`src/rtl/instr_readback_tx.sv`:
```
// Reads instruction words 0..num_words-1 and transmits each as ASCII binary digits
// (MSB first) followed by CR LF, through a built-in 8N1 serializer paced by a 16x baud tick.
`timescale 1ns/1ps
module instr_readback_tx #(
  parameter int ADDR_W   = 8,
  parameter int DATA_W   = 13,
  parameter int OS_TICKS = 16
) (
  input  logic              clk,
  input  logic              reset,
  input  logic              baud_tick,
  input  logic              start,
  input  logic [ADDR_W-1:0] num_words,
  output logic [ADDR_W-1:0] mem_addr,
  input  logic [DATA_W-1:0] mem_data,
  output logic              tx,
  output logic              busy,
  output logic              done
);

  localparam int CW = $clog2(DATA_W + 2);
  localparam int TW = (OS_TICKS > 1) ? $clog2(OS_TICKS) : 1;
  localparam logic [CW-1:0]     LAST_DIGIT = CW'(DATA_W - 1);
  localparam logic [CW-1:0]     CR_IDX     = CW'(DATA_W);
  localparam logic [CW-1:0]     LF_IDX     = CW'(DATA_W + 1);
  localparam logic [TW-1:0]     TICK_MAX   = TW'(OS_TICKS - 1);
  localparam logic [3:0]        STOP_BIT   = 4'd9;
  localparam logic [ADDR_W-1:0] ONE_WORD   = ADDR_W'(1);
  localparam logic [ADDR_W-1:0] ZERO_ADDR  = ADDR_W'(0);

  typedef enum logic [2:0] {IDLE, FETCH, LOAD, SEND, FRAME, DONE} state_t;

  state_t              state_r, state_s;
  logic [ADDR_W-1:0]   words_left_r, words_left_s;
  logic [ADDR_W-1:0]   mem_addr_r, mem_addr_s;
  logic [DATA_W-1:0]   shift_r, shift_s;
  logic [CW-1:0]       char_idx_r, char_idx_s;
  logic [TW-1:0]       tick_r, tick_s;
  logic [3:0]          bit_idx_r, bit_idx_s;
  logic [9:0]          frame_r, frame_s;
  logic                tx_r, tx_s;
  logic                busy_r, busy_s;
  logic                done_r, done_s;

  // Character for a given position: a digit from the current MSB, then CR, then LF.
  function automatic logic [7:0] char_byte(input logic [CW-1:0] idx, input logic msb);
    if (idx == CR_IDX) begin
      return 8'h0D;
    end else if (idx == LF_IDX) begin
      return 8'h0A;
    end else begin
      return {7'b0011000, msb};
    end
  endfunction

  assign mem_addr = mem_addr_r;
  assign tx       = tx_r;
  assign busy     = busy_r;
  assign done     = done_r;

  // State and datapath registers; every output comes straight from a flop.
  always_ff @(posedge clk or posedge reset) begin
    if (reset) begin
      state_r      <= IDLE;
      words_left_r <= ZERO_ADDR;
      mem_addr_r   <= ZERO_ADDR;
      shift_r      <= {DATA_W{1'b0}};
      char_idx_r   <= {CW{1'b0}};
      tick_r       <= {TW{1'b0}};
      bit_idx_r    <= 4'd0;
      frame_r      <= {10{1'b1}};
      tx_r         <= 1'b1;
      busy_r       <= 1'b0;
      done_r       <= 1'b0;
    end else begin
      state_r      <= state_s;
      words_left_r <= words_left_s;
      mem_addr_r   <= mem_addr_s;
      shift_r      <= shift_s;
      char_idx_r   <= char_idx_s;
      tick_r       <= tick_s;
      bit_idx_r    <= bit_idx_s;
      frame_r      <= frame_s;
      tx_r         <= tx_s;
      busy_r       <= busy_s;
      done_r       <= done_s;
    end
  end

  // Next-state, serializer and output logic.
  always_comb begin
    state_s      = state_r;
    words_left_s = words_left_r;
    mem_addr_s   = mem_addr_r;
    shift_s      = shift_r;
    char_idx_s   = char_idx_r;
    tick_s       = tick_r;
    bit_idx_s    = bit_idx_r;
    frame_s      = frame_r;
    tx_s         = 1'b1;
    busy_s       = busy_r;
    done_s       = 1'b0;

    case (state_r)
      IDLE: begin
        busy_s = 1'b0;
        if (start) begin
          mem_addr_s = ZERO_ADDR;
          if (num_words == ZERO_ADDR) begin
            state_s = DONE;
            done_s  = 1'b1;
          end else begin
            words_left_s = num_words;
            busy_s       = 1'b1;
            state_s      = FETCH;
          end
        end else begin
          state_s = IDLE;
        end
      end
      FETCH: begin
        state_s = LOAD;
      end
      LOAD: begin
        shift_s    = mem_data;
        char_idx_s = {CW{1'b0}};
        state_s    = SEND;
      end
      SEND: begin
        // Frame is shifted out LSB first: start bit, data, stop bit.
        frame_s   = {1'b1, char_byte(char_idx_r, shift_r[DATA_W-1]), 1'b0};
        tick_s    = {TW{1'b0}};
        bit_idx_s = 4'd0;
        if (char_idx_r <= LAST_DIGIT) begin
          shift_s = {shift_r[DATA_W-2:0], 1'b0};
        end else begin
          shift_s = shift_r;
        end
        state_s = FRAME;
      end
      FRAME: begin
        tx_s = frame_r[0];
        if (baud_tick) begin
          if (tick_r == TICK_MAX) begin
            tick_s = {TW{1'b0}};
            if (bit_idx_r == STOP_BIT) begin
              if (char_idx_r != LF_IDX) begin
                char_idx_s = char_idx_r + 1'b1;
                state_s    = SEND;
              end else if (words_left_r != ONE_WORD) begin
                words_left_s = words_left_r - 1'b1;
                mem_addr_s   = mem_addr_r + 1'b1;
                state_s      = FETCH;
              end else begin
                busy_s  = 1'b0;
                done_s  = 1'b1;
                state_s = DONE;
              end
            end else begin
              bit_idx_s = bit_idx_r + 1'b1;
              frame_s   = {1'b1, frame_r[9:1]};
            end
          end else begin
            tick_s = tick_r + 1'b1;
          end
        end else begin
          tick_s = tick_r;
        end
      end
      DONE: begin
        busy_s  = 1'b0;
        state_s = IDLE;
      end
      default: begin
        busy_s  = 1'b0;
        state_s = IDLE;
      end
    endcase
  end

endmodule
```
`config.mk`:
```
export PLATFORM = asap7
export DESIGN_NAME = instr_readback_tx
export DESIGN_NICKNAME = d
export VERILOG_FILES = /design/src/rtl/instr_readback_tx.sv
export SDC_FILE = /design/constraint.sdc
export NUM_CORES = 1
export LEC_CHECK = 0
export BUFFER_PORTS_ARGS = -buffer_cell BUFx2_ASAP7_75t_R
export CAP_MARGIN = 25
export CELL_PAD_IN_SITES_DETAIL_PLACEMENT = 2
export CELL_PAD_IN_SITES_GLOBAL_PLACEMENT = 2
export CORE_ASPECT_RATIO = 0.5
export CORE_MARGIN = 1
export CORE_UTILIZATION = 44
export CORNER = WC
export CTS_CLUSTER_SIZE = 20
export DETAILED_ROUTE_END_ITERATION = 7
export GPL_TIMING_DRIVEN = 0
export PLACE_DENSITY_LB_ADDON = 0.1
export RECOVER_POWER = 25
export REMOVE_ABC_BUFFERS = 1
export SETUP_SLACK_MARGIN = 2.0
export SLEW_MARGIN = 30
export SYNTH_ARGS = -nofsm -noshare
export SYNTH_HDL_FRONTEND = slang
export SYNTH_SLANG_ARGS = --single-unit
export TNS_END_PERCENT = 10
```
`constraint.sdc`:
```
# times in ps, capacitances in fF
create_clock -name clk -period 1458 [get_ports clk]
set_input_delay 291.6 -clock clk [delete_from_list [all_inputs] [get_ports clk]]
set_output_delay 291.6 -clock clk [all_outputs]
set_load 2 [all_outputs]
```
==> impl_metrics.toml, run 1 <==
[status]
status = "finished, final reports clean"

[setup_path]
cp-startpoint = "state_r[0]"
crit_slowest_cell = "DFFASRHQNx1"
start_kind = "register"
critical_path.cell_chain = "NAND2x2, NOR2x1, BUFx6f, BUFx3, BUFx6f, AO21x1, NAND2x1, AO221x1"
criticalPathCategory = "reg2reg"
crit_required_ps = 1521
reg2reg_slack_ps = 785
reg2reg_depth = 8
cp_max_fo = 14
critPathMaxStageDelay_ps = 151
path_delay_family = "simple AND/OR/NAND/NOR gates"
r2r-end = "frame_r[3]"
cp_common_cell = "BUFx6f"
arrival_ps = 736
end_kind = "register"
path_buf_inv = 3
r2r-start = "state_r[0]"

[pwr]
pwr-share-clk_pct = 11.5
p_seq_share_pct = 41.6
switching_share_pct = 42.80
p_leak_nw = 554.6
powerDensity_mw_per_mm2 = 2776
p_int_w = 0.00008963
ir_drop_mv = 0.7368
fin_total_pwr_w = 0.0001577
switchingPower_w = 0.00006748
combPwrFrac_pct = 46.9

[synth]
post-synth-top-area-fraction_pct = 42.50
synth.yosys.seq_area_share_pct = 42.50
synth_top_cell_by_area = "DFFASRHQNx1"
syn_area_um2 = 49.95
synthTopCellsByArea = "DFFASRHQNx1 42%, AOI21x1 5.6%, OA211x2 4.4%"
synth_cell_types = 34
ys_warn_count = 1
syn_area_per_cell_um2 = 0.1427
synth_cells = 350
ys_seq_elements = 56

[drt]
drc = 0
dr.pass1.iters = 4
avgViaCountPerCell = 7.621
postRouteAntennaNets = 0
routed_wirelength_mm = 1.112
vias = 3719
wl_per_cell_um = 2.279
first_iter_violations = 125

[timing]
rsz0062_at_grt = "false"
min_period_ps = 673.0
setup_viol = 0
drv_slew = 0
finalWorstSetupSlack_ps = 785.0
min_period_over_period_pct = 46.16
relSlewSlack_pct = 36.36
max_freq_mhz = 1486
finalHoldViolations = 0
hold_ws_ps = 81.61
fin_skew_ps = 7.708
finalSetupTns_ps = 0
worst_pin_slew_ps = 203.6

[floorplanning]
die_width_um = 17.07
initial_core_util_pct = 45.64
coreArea_um2 = 109.4
dieHeight_um = 9.534
dieArea_um2 = 162.7
row_count = 27
boundaryPins = 36

[clock_network]
cts_resized = 0
cts_root_buffer = "BUFx4"
cts-htree-levels = 2
cts_buffers = 5
cts_setup_buffers = 0
cts_tree = "built"
worstSkewPairLatency_ps = 89
ctsHoldBuffers = 0
cts_max_path_buffers = 2
clkTransAtPathRegs_ps = 50
clkSinkCount = 56

[grt]
grt.total_usage_pct = 8.585
grt_pass1_vias = 3652
grt_pass1_wl_mm = 1.792
grt.overflow.total = 0
grt_max_degree = 25

[min_path]
min_from = "shift_r[6]"
hp-class = "reg2reg"
whs_path_depth = 1
min_to = "shift_r[6]"

[flow_run]
drv_cap = 0

[placed_design]
place_hpwl_um = 837.7
dp_slack_ps = 748.2
place_congestion = 0.5369
numPortBuffers = 35

[layout]
n_antenna_cell = 0
drive_gt1_share_pct = 25.58
syn_to_final_growth_pct = 13.69
nNetsFinal = 458
-- cells in the final DEF, fill, tap and decap left out, drive strengths merged, types with 10 or more instances in the layout --
master      n
AND3       10
AO221      12
OA211      19
BUF        57
OAI21      10
AOI21      24
DFFASRHQN  56
INV        42
OR3        20
AO21       14
NOR2       14
TIEHI      56
OA21       12
AND4       11
OR4        10
NAND2      24
-- metrics by stage --
step                      util [%]  instances  area, µm²
after floorplan                  -        375      49.89
after global routing         51.89        488      56.79
final                        51.89        488      56.79
after global placement       49.36        464      54.02
after CTS                    52.16        488      57.08
after detailed placement     51.45        480      56.31
-- power groups by stage --
stage | combinational [W] | sequential (W) | clock [W]
final | 0.0000739 | 0.0000655 | 0.0000182
after global placement | 0.0000683 | 0.0000660 | 0
after CTS | 0.0000744 | 0.0000655 | 0.0000185
after global routing | 0.0000778 | 0.0000668 | 0.0000194
after floorplan | 0.0000594 | 0.0000639 | 0
after detailed placement | 0.0000741 | 0.0000664 | 0
-- logic make-up after synthesis --
kind of cell / Yosys count / share of synthesized area (%)
buffers and inverters: 70 / 8.435
AOI/OAI and AO/OA: 113 / 28.08
DFF: 56 / 42.50
and+or+nand+nor: 108 / 20.26
other: 1 / 0.08757
xor gates and xnor gates: 2 / 0.6421
-- cell usage after synthesis --
library cell	n
OA222x2	1
AOI22x1	4
XOR2x2	2
OAI22x1	6
OR4x1	10
OR2x2	4
NAND3x1	2
BUFx2	23
AO32x1	1
AO22x1	2
AO21x1	14
AO211x2	3
OR3x1	20
OA211x2	19
NAND2x2	1
NOR2x1	14
AOI21x1	24
BUFx6f	3
OAI21x1	10
OR5x1	1
OA21x2	12
AND2x2	9
BUFx3	4
AND4x1	11
DFFASRHQNx1	56
AO221x1	12
INVx1	40
NOR3x1	1
AOI211x1	4
AO31x2	1
NAND2x1	23
AND5x1	2
AND3x1	10
TIEHIx1	1
-- routing by layer --
layer	wire, µm	vias to the layer above	track usage, %
M7	0	-	0
M6	0	0	0
M5	15	0	1.447
M4	73	20	2.203
M3	562	161	17.64
M2	462	2185	20.32
M1	-	1353	-
-- registers in the layout, indices dropped and copies added (netlist names) --
name / count
shift_r: 13
frame_r: 9
mem_addr: 8
words_left_r: 8
bit_idx_r: 4
char_idx_r: 4
tick_r: 4
state_r: 3
busy: 1
done: 1
tx: 1
-- worst max path at each step --
stage / endpoint / slack (ps) / depth (start not counted)
2_1_floorplan: words_left_r[1] / 768 / 5
3_3_place_gp: frame_r[3] / 671 / 2
3_5_place_dp: mem_addr[2] / 748 / 9
4_1_cts: frame_r[3] / 785 / 8
5_1_grt: frame_r[3] / 758 / 8
6_report: frame_r[3] / 785 / 8
-- layout make-up --
type	instances	area, µm²
well taps	54	1.575
tie cells	56	2.449
fillers	760	52.65
clock inverters	2	0.1895
multi-input cells	223	24.47
flip-flops and latches	56	21.23
inverters	40	1.750
clock buffers	6	0.5832
repair buffers	51	4.549
-- worst register-to-register path: cells and delay by family, from the launching register on --
kind                   cells  stage delay (ps)
and+or+nand+nor            3              220
DFF                        1              151
AOI/OAI and AO/OA          2              148
buffers and inverters      3              128
Power figures use the tool's default switching activity.
==> inputs of run 2 (changes only) <==
ABC_AREA = 1   (was unset)
CORE_UTILIZATION = 40   (was 44)
clock period = 690 ps   (was 1458 ps; I/O delays follow)
==> run 2 against run 1 <==
Power increased by 130%. Sequential share of layout area shrank 3.0 points. Worst hold slack worse by 6.8 ps. Area after synthesis rose by 10%. Critical path type unchanged. Die area rose by 17%. Wire length shrank 4.0%. Critical endpoint is now frame_r[7]. Critical path depth grew 2. Count of clock-buffer cells in the layout unchanged. Highest routed layer unchanged. Non-clock buffer count is 6 lower.
==> impl_metrics.toml, run 2 <==
[synth]
synth_top_cell_by_area = "DFFASRHQNx1"
syn_area_per_cell_um2 = 0.1318
syn_area_um2 = 54.98
synth_ff_type = "DFFASRHQNx1"
synth_common_cells = "64 x OAI21x1, 56 x DFFASRHQNx1, 50 x INVx1, 48 x NOR2x1, 43 x AO21x1"
ys_seq_elements = 56
ys_warn_count = 1
synth_cells = 417
synth_cell_types = 30
post-synth-top-area-fraction_pct = 38.61
yosysMostFrequentCell = "OAI21x1"
synth.yosys.seq_area_share_pct = 38.61
synthTopCellsByArea = "DFFASRHQNx1 39%, OAI21x1 14%, NOR2x1 7.6%"
async_flop_share_pct = 100.0

[drt]
wl_per_cell_um = 1.879
routed_wirelength_mm = 1.067
first_iter_violations = 68
avgViaCountPerCell = 6.583
drc = 0
postRouteAntennaNets = 0
vias = 3739
dr.pass1.iters = 2

[layout]
nNetsFinal = 532
syn_to_final_growth_pct = 12.46
reg.largest.list = "shift_r x13, frame_r x9"
multi_input_area_um2 = 29.32
top_register = "shift_r"
regArea_um2 = 21.23
layout_common_cells = "64 x OAI21x1, 56 x DFFASRHQNx1, 56 x TIEHIx1, 50 x INVx1, 48 x NOR2x1"
n_antenna_cell = 0
fillCellCount = 904
final_util_pct = 46.20
drive_gt1_share_pct = 21.65
final_common_cell = "OAI21x1"
stdcell_count = 568
largest_register_ffs = 13

[clock_network]
cts_setup_buffers = 0
ctsHoldBuffers = 0
cts_resized = 0
clkSinkCount = 56
cts_root_buffer = "BUFx4"
cts-htree-levels = 2
worstSkewPairLatency_ps = 89
cts_buffers = 5
cts_max_path_buffers = 2
clkTransAtPathRegs_ps = 50
cts_tree = "built"

[min_path]
hp-class = "in2reg"

[timing]
drv_slew = 0
min_period_ps = 542.3
relSlewSlack_pct = 44.25
finalWorstSetupSlack_ps = 147.7
finalSetupTns_ps = 0
fin_skew_ps = 7.236
finalHoldViolations = 0
min_period_over_period_pct = 78.59
rsz0062_at_grt = "false"
max_freq_mhz = 1844
worst_pin_slew_ps = 178.4
setup_viol = 0

[placed_design]
place_hpwl_um = 798
place_congestion = 0.5207
dp_slack_ps = 147.6
numPortBuffers = 35
dp_cells = 560

[pwr]
pwr-share-clk_pct = 10.8
combPwrFrac_pct = 56.3
p_seq_share_pct = 32.9
switchingPower_w = 0.0001724
p_leak_nw = 599.2
switching_share_pct = 47.74
p_int_w = 0.0001881
ir_drop_mv = 2.292
powerDensity_mw_per_mm2 = 5839

[grt]
grt_max_degree = 27
grt_pass1_wl_mm = 1.785
grt.total_usage_pct = 7.090
grt.overflow.total = 0
grt_pass1_vias = 3712

[setup_path]
end_kind = "register"
cp_max_fo = 11
reg2reg_depth = 10
arrival_ps = 607
criticalPathCategory = "reg2reg"
cp-startpoint = "state_r[1]"
r2r-start = "state_r[1]"
start_kind = "register"
reg2reg_slack_ps = 148
r2r-end = "frame_r[7]"
crit_required_ps = 754
cp-endpoint = "frame_r[7]"

[floorplanning]
initial_core_util_pct = 41.08
dieArea_um2 = 191.2
row_count = 30
coreArea_um2 = 133.8
dieHeight_um = 10.29
die_width_um = 18.58
boundaryPins = 36

[flow_run]
drv_cap = 0

[status]
status = "finished, final reports clean"
run 2: cell types whose count changed after synthesis, sizes merged, moves of 16 or more:
cell,before,now
NOR2,14,53
OAI21,10,64
INV,40,56
AO21,14,43
NAND2,24,48
OA211,19,0
run 2: through the flow:
step | power (W) | hold WS [ps] | instance area, µm²
after floorplan | 0.0002893 | 78.20 | 55.56
after global placement | 0.0003163 | 80.33 | 59.87
after detailed placement | 0.0003270 | 83.61 | 61.48
after CTS | 0.0003654 | 51.76 | 62.26
after global routing | 0.0003790 | 72.11 | 61.83
final | 0.0003610 | 74.79 | 61.83
run 2: routing by layer:
metal	wire length [µm]	global-route usage, %	part of all wire, %	up-vias
M1	-	-	-	1468
M2	490	17.65	46	2144
M3	506	13.96	47	105
M4	55	1.845	5.2	22
M5	16	1.010	1.5	0
M6	0	0	0	0
M7	0	0	0	-
run 2: worst max-delay path, stage by stage (launching register included):
cell and delay [ps]:
DFFASRHQNx1 133, AND2x2 61, NAND2x2 52, BUFx6f 52, OAI21x1 26, OAI21x1 20, BUFx3 41, BUFx3 41
BUFx6f 34, AND2x2 30, AO21x1 23
run 2: layout make-up:
cell class / instances / area share (%)
Multi-Input combinational cell: 287 / 47.42
Inverter: 56 / 4.150
Tie cell: 56 / 3.961
Clock inverter: 2 / 0.3065
Sequential cell: 56 / 34.33
Timing Repair Buffer: 45 / 6.060
Clock buffer: 6 / 0.9432
Tap cell: 60 / 2.830
run 2: kinds of logic (layout without fill, tap and decap cells):
kind of cell	Yosys count	count (layout)	synth area share (%)
simple gates	150	150	26.09
compound gates	133	133	26.07
buf+inv	73	109	7.982
flops	56	56	38.61
xor+xnor	4	4	1.167
other cells	1	56	0.07955
run 2: power groups by stage:
stage	Sequential [W]	Combinational, W	Clock, W
2_1_floorplan	0.000118	0.000171	0
3_3_place_gp	0.000121	0.000195	0
3_5_place_dp	0.000121	0.000206	0
4_1_cts	0.000119	0.000206	0.0000399
5_1_grt	0.000121	0.000216	0.0000418
6_report	0.000119	0.000203	0.0000391
run 2: worst min-delay path by stage:
stage	startpoint	to	slack, ps	cells after the start
2_1_floorplan	frame_r[0]	tx	78	1
3_5_place_dp	frame_r[0]	tx	84	1
5_1_grt	mem_data[0]	shift_r[0]	72	2
6_report	num_words[3]	words_left_r[3]	75	3
3_3_place_gp	frame_r[0]	tx	80	1
4_1_cts	reset	mem_addr[2]	52	2
==> inputs of run 3 (changes only) <==
CORE_UTILIZATION = 36   (was 40)
clock period = 480 ps   (was 690 ps; I/O delays follow)
==> run 3 against run 2 <==
Fmax up 15%. Worst hold slack worse by 37 ps. Power up 45%. Via count up 1.1%. Sequential power up 41%. Non-clock buffer count up 7. Wire length up 5.8%. Largest cell class unchanged. Utilization down 4.7 points. First-iteration DRC count up 29%. Worst setup slack worse by 140 ps.
==> impl_metrics.toml, run 3 (synthesis results as in run 2) <==
[status]
status = "finished, final reports clean"

[drt]
postRouteAntennaNets = 0
drc = 0
avgViaCountPerCell = 6.540
routed_wirelength_mm = 1.129
wl_per_cell_um = 1.953
first_iter_violations = 88
dr.pass1.iters = 3
vias = 3780

[clock_network]
cts_tree = "built"
ctsHoldBuffers = 0
clkTransAtPathRegs_ps = 46
worstSkewPairLatency_ps = 87
cts-htree-levels = 2
cts_root_buffer = "BUFx4"
cts_buffers = 5
clkSinkCount = 56
cts_max_path_buffers = 2

[timing]
min_period_over_period_pct = 98.53
finalWorstSetupSlack_ps = 7.044
worst_pin_slew_ps = 223.8
drv_slew = 0
finalHoldViolations = 0
rsz0062_at_grt = "true"
relSlewSlack_pct = 30.07
hold_ws_ps = 37.68
setup_viol = 0
finalSetupTns_ps = 0
min_period_ps = 473.0
max_freq_mhz = 2114
fin_skew_ps = 6.606

[pwr]
ir_drop_mv = 2.052
p_leak_nw = 609.4
powerDensity_mw_per_mm2 = 8393

[flow_run]
drv_cap = 0

[floorplanning]
dieHeight_um = 10.74
row_count = 32
initial_core_util_pct = 36.48
boundaryPins = 36
die_width_um = 19.48
dieArea_um2 = 209.2
coreArea_um2 = 150.7

[placed_design]
dp_slack_ps = -64.59
place_hpwl_um = 825.1
place_congestion = 0.5434
numPortBuffers = 35

[layout]
layout_common_cells = "64 x OAI21x1, 56 x DFFASRHQNx1, 56 x TIEHIx1, 50 x INVx1, 48 x NOR2x1"
top_register = "shift_r"
nNetsFinal = 540
drive_gt1_share_pct = 22.96
n_antenna_cell = 0
reg.largest.list = "shift_r x13, frame_r x9"
fillCellCount = 997
syn_to_final_growth_pct = 13.82
largest_register_ffs = 13
final_util_pct = 41.52
final_common_cell = "OAI21x1"

[setup_path]
arrival_ps = 536
start_kind = "register"
cp_max_fo = 15
crit_required_ps = 543
end_kind = "register"
criticalPathCategory = "reg2reg"

[grt]
grt.overflow.total = 0
grt.total_usage_pct = 6.874
grt_pass1_wl_mm = 1.834
grt_max_degree = 27
grt_pass1_vias = 3732

[min_path]
hp-class = "in2reg"
-- run 3: area by class of cell --
| cell class | count | area, µm² | area share [%] |
|---|---|---|---|
| Tie cell | 56 | 2.449 | 3.914 |
| Tap cell | 64 | 1.866 | 2.982 |
| Multi-Input combinational cell | 288 | 29.58 | 47.27 |
| Timing Repair Buffer | 52 | 4.272 | 6.827 |
| Sequential cell | 56 | 21.23 | 33.92 |
| Inverter | 56 | 2.595 | 4.147 |
| Clock buffer | 5 | 0.5103 | 0.8155 |
| Clock inverter | 1 | 0.07290 | 0.1165 |
-- run 3: timing repair --
item,CTS,global route
gates cloned,1,0
gates resized for setup,3,2
pin swaps,3,0
setup buffers,7,2
setup endpoints to repair,46,19
-- run 3: per-layer routing --
layer  wire length (µm)  share of wire [%]  GRT usage (%)
M7                    0                  0              0
M5                   16                1.4          1.012
M6                    0                  0              0
M2                  553                 49          17.44
M4                   53                4.7          1.665
M3                  505                 45          13.26
-- run 3: final timing paths --
check	startpoint	to	slack, ps	depth (start not counted)
min reg2reg	bit_idx_r[3]	bit_idx_r[3]	87	1
min in group asynchronous	reset	shift_r[5]	58	2
max reg2reg	state_r[1]	bit_idx_r[1]	7	8
max	state_r[1]	bit_idx_r[1]	7	8
max in group asynchronous	reset	frame_r[2]	185	3
min	num_words[3]	words_left_r[3]	38	3
-- run 3: where the power goes --
| part | switching, W | total (W) | internal, W |
|---|---|---|---|
| clock network | 0.0000341 | 0.0000498 | 0.0000157 |
| logic | 0.000188 | 0.000308 | 0.000119 |
| registers | 0.0000286 | 0.000168 | 0.000139 |
-- run 3: worst max-delay path, cell delays in order, from the launching register on --
cell and delay (ps):
DFFASRHQNx1 119, BUFx2 48, NOR2x2 43, NAND2x2 47
OAI21x1 35, OAI21x1 39, BUFx3 58, AND2x2 35
AO21x1 22
-- run 3: metrics by stage --
step | power (W) | instances | area [µm²]
2_1_floorplan | 0.0004156 | 455 | 55.56
3_3_place_gp | 0.0004568 | 554 | 59.98
3_5_place_dp | 0.0004683 | 562 | 61.37
4_1_cts | 0.0005305 | 576 | 62.80
5_1_grt | 0.0005516 | 578 | 62.58
6_report | 0.0005252 | 578 | 62.58
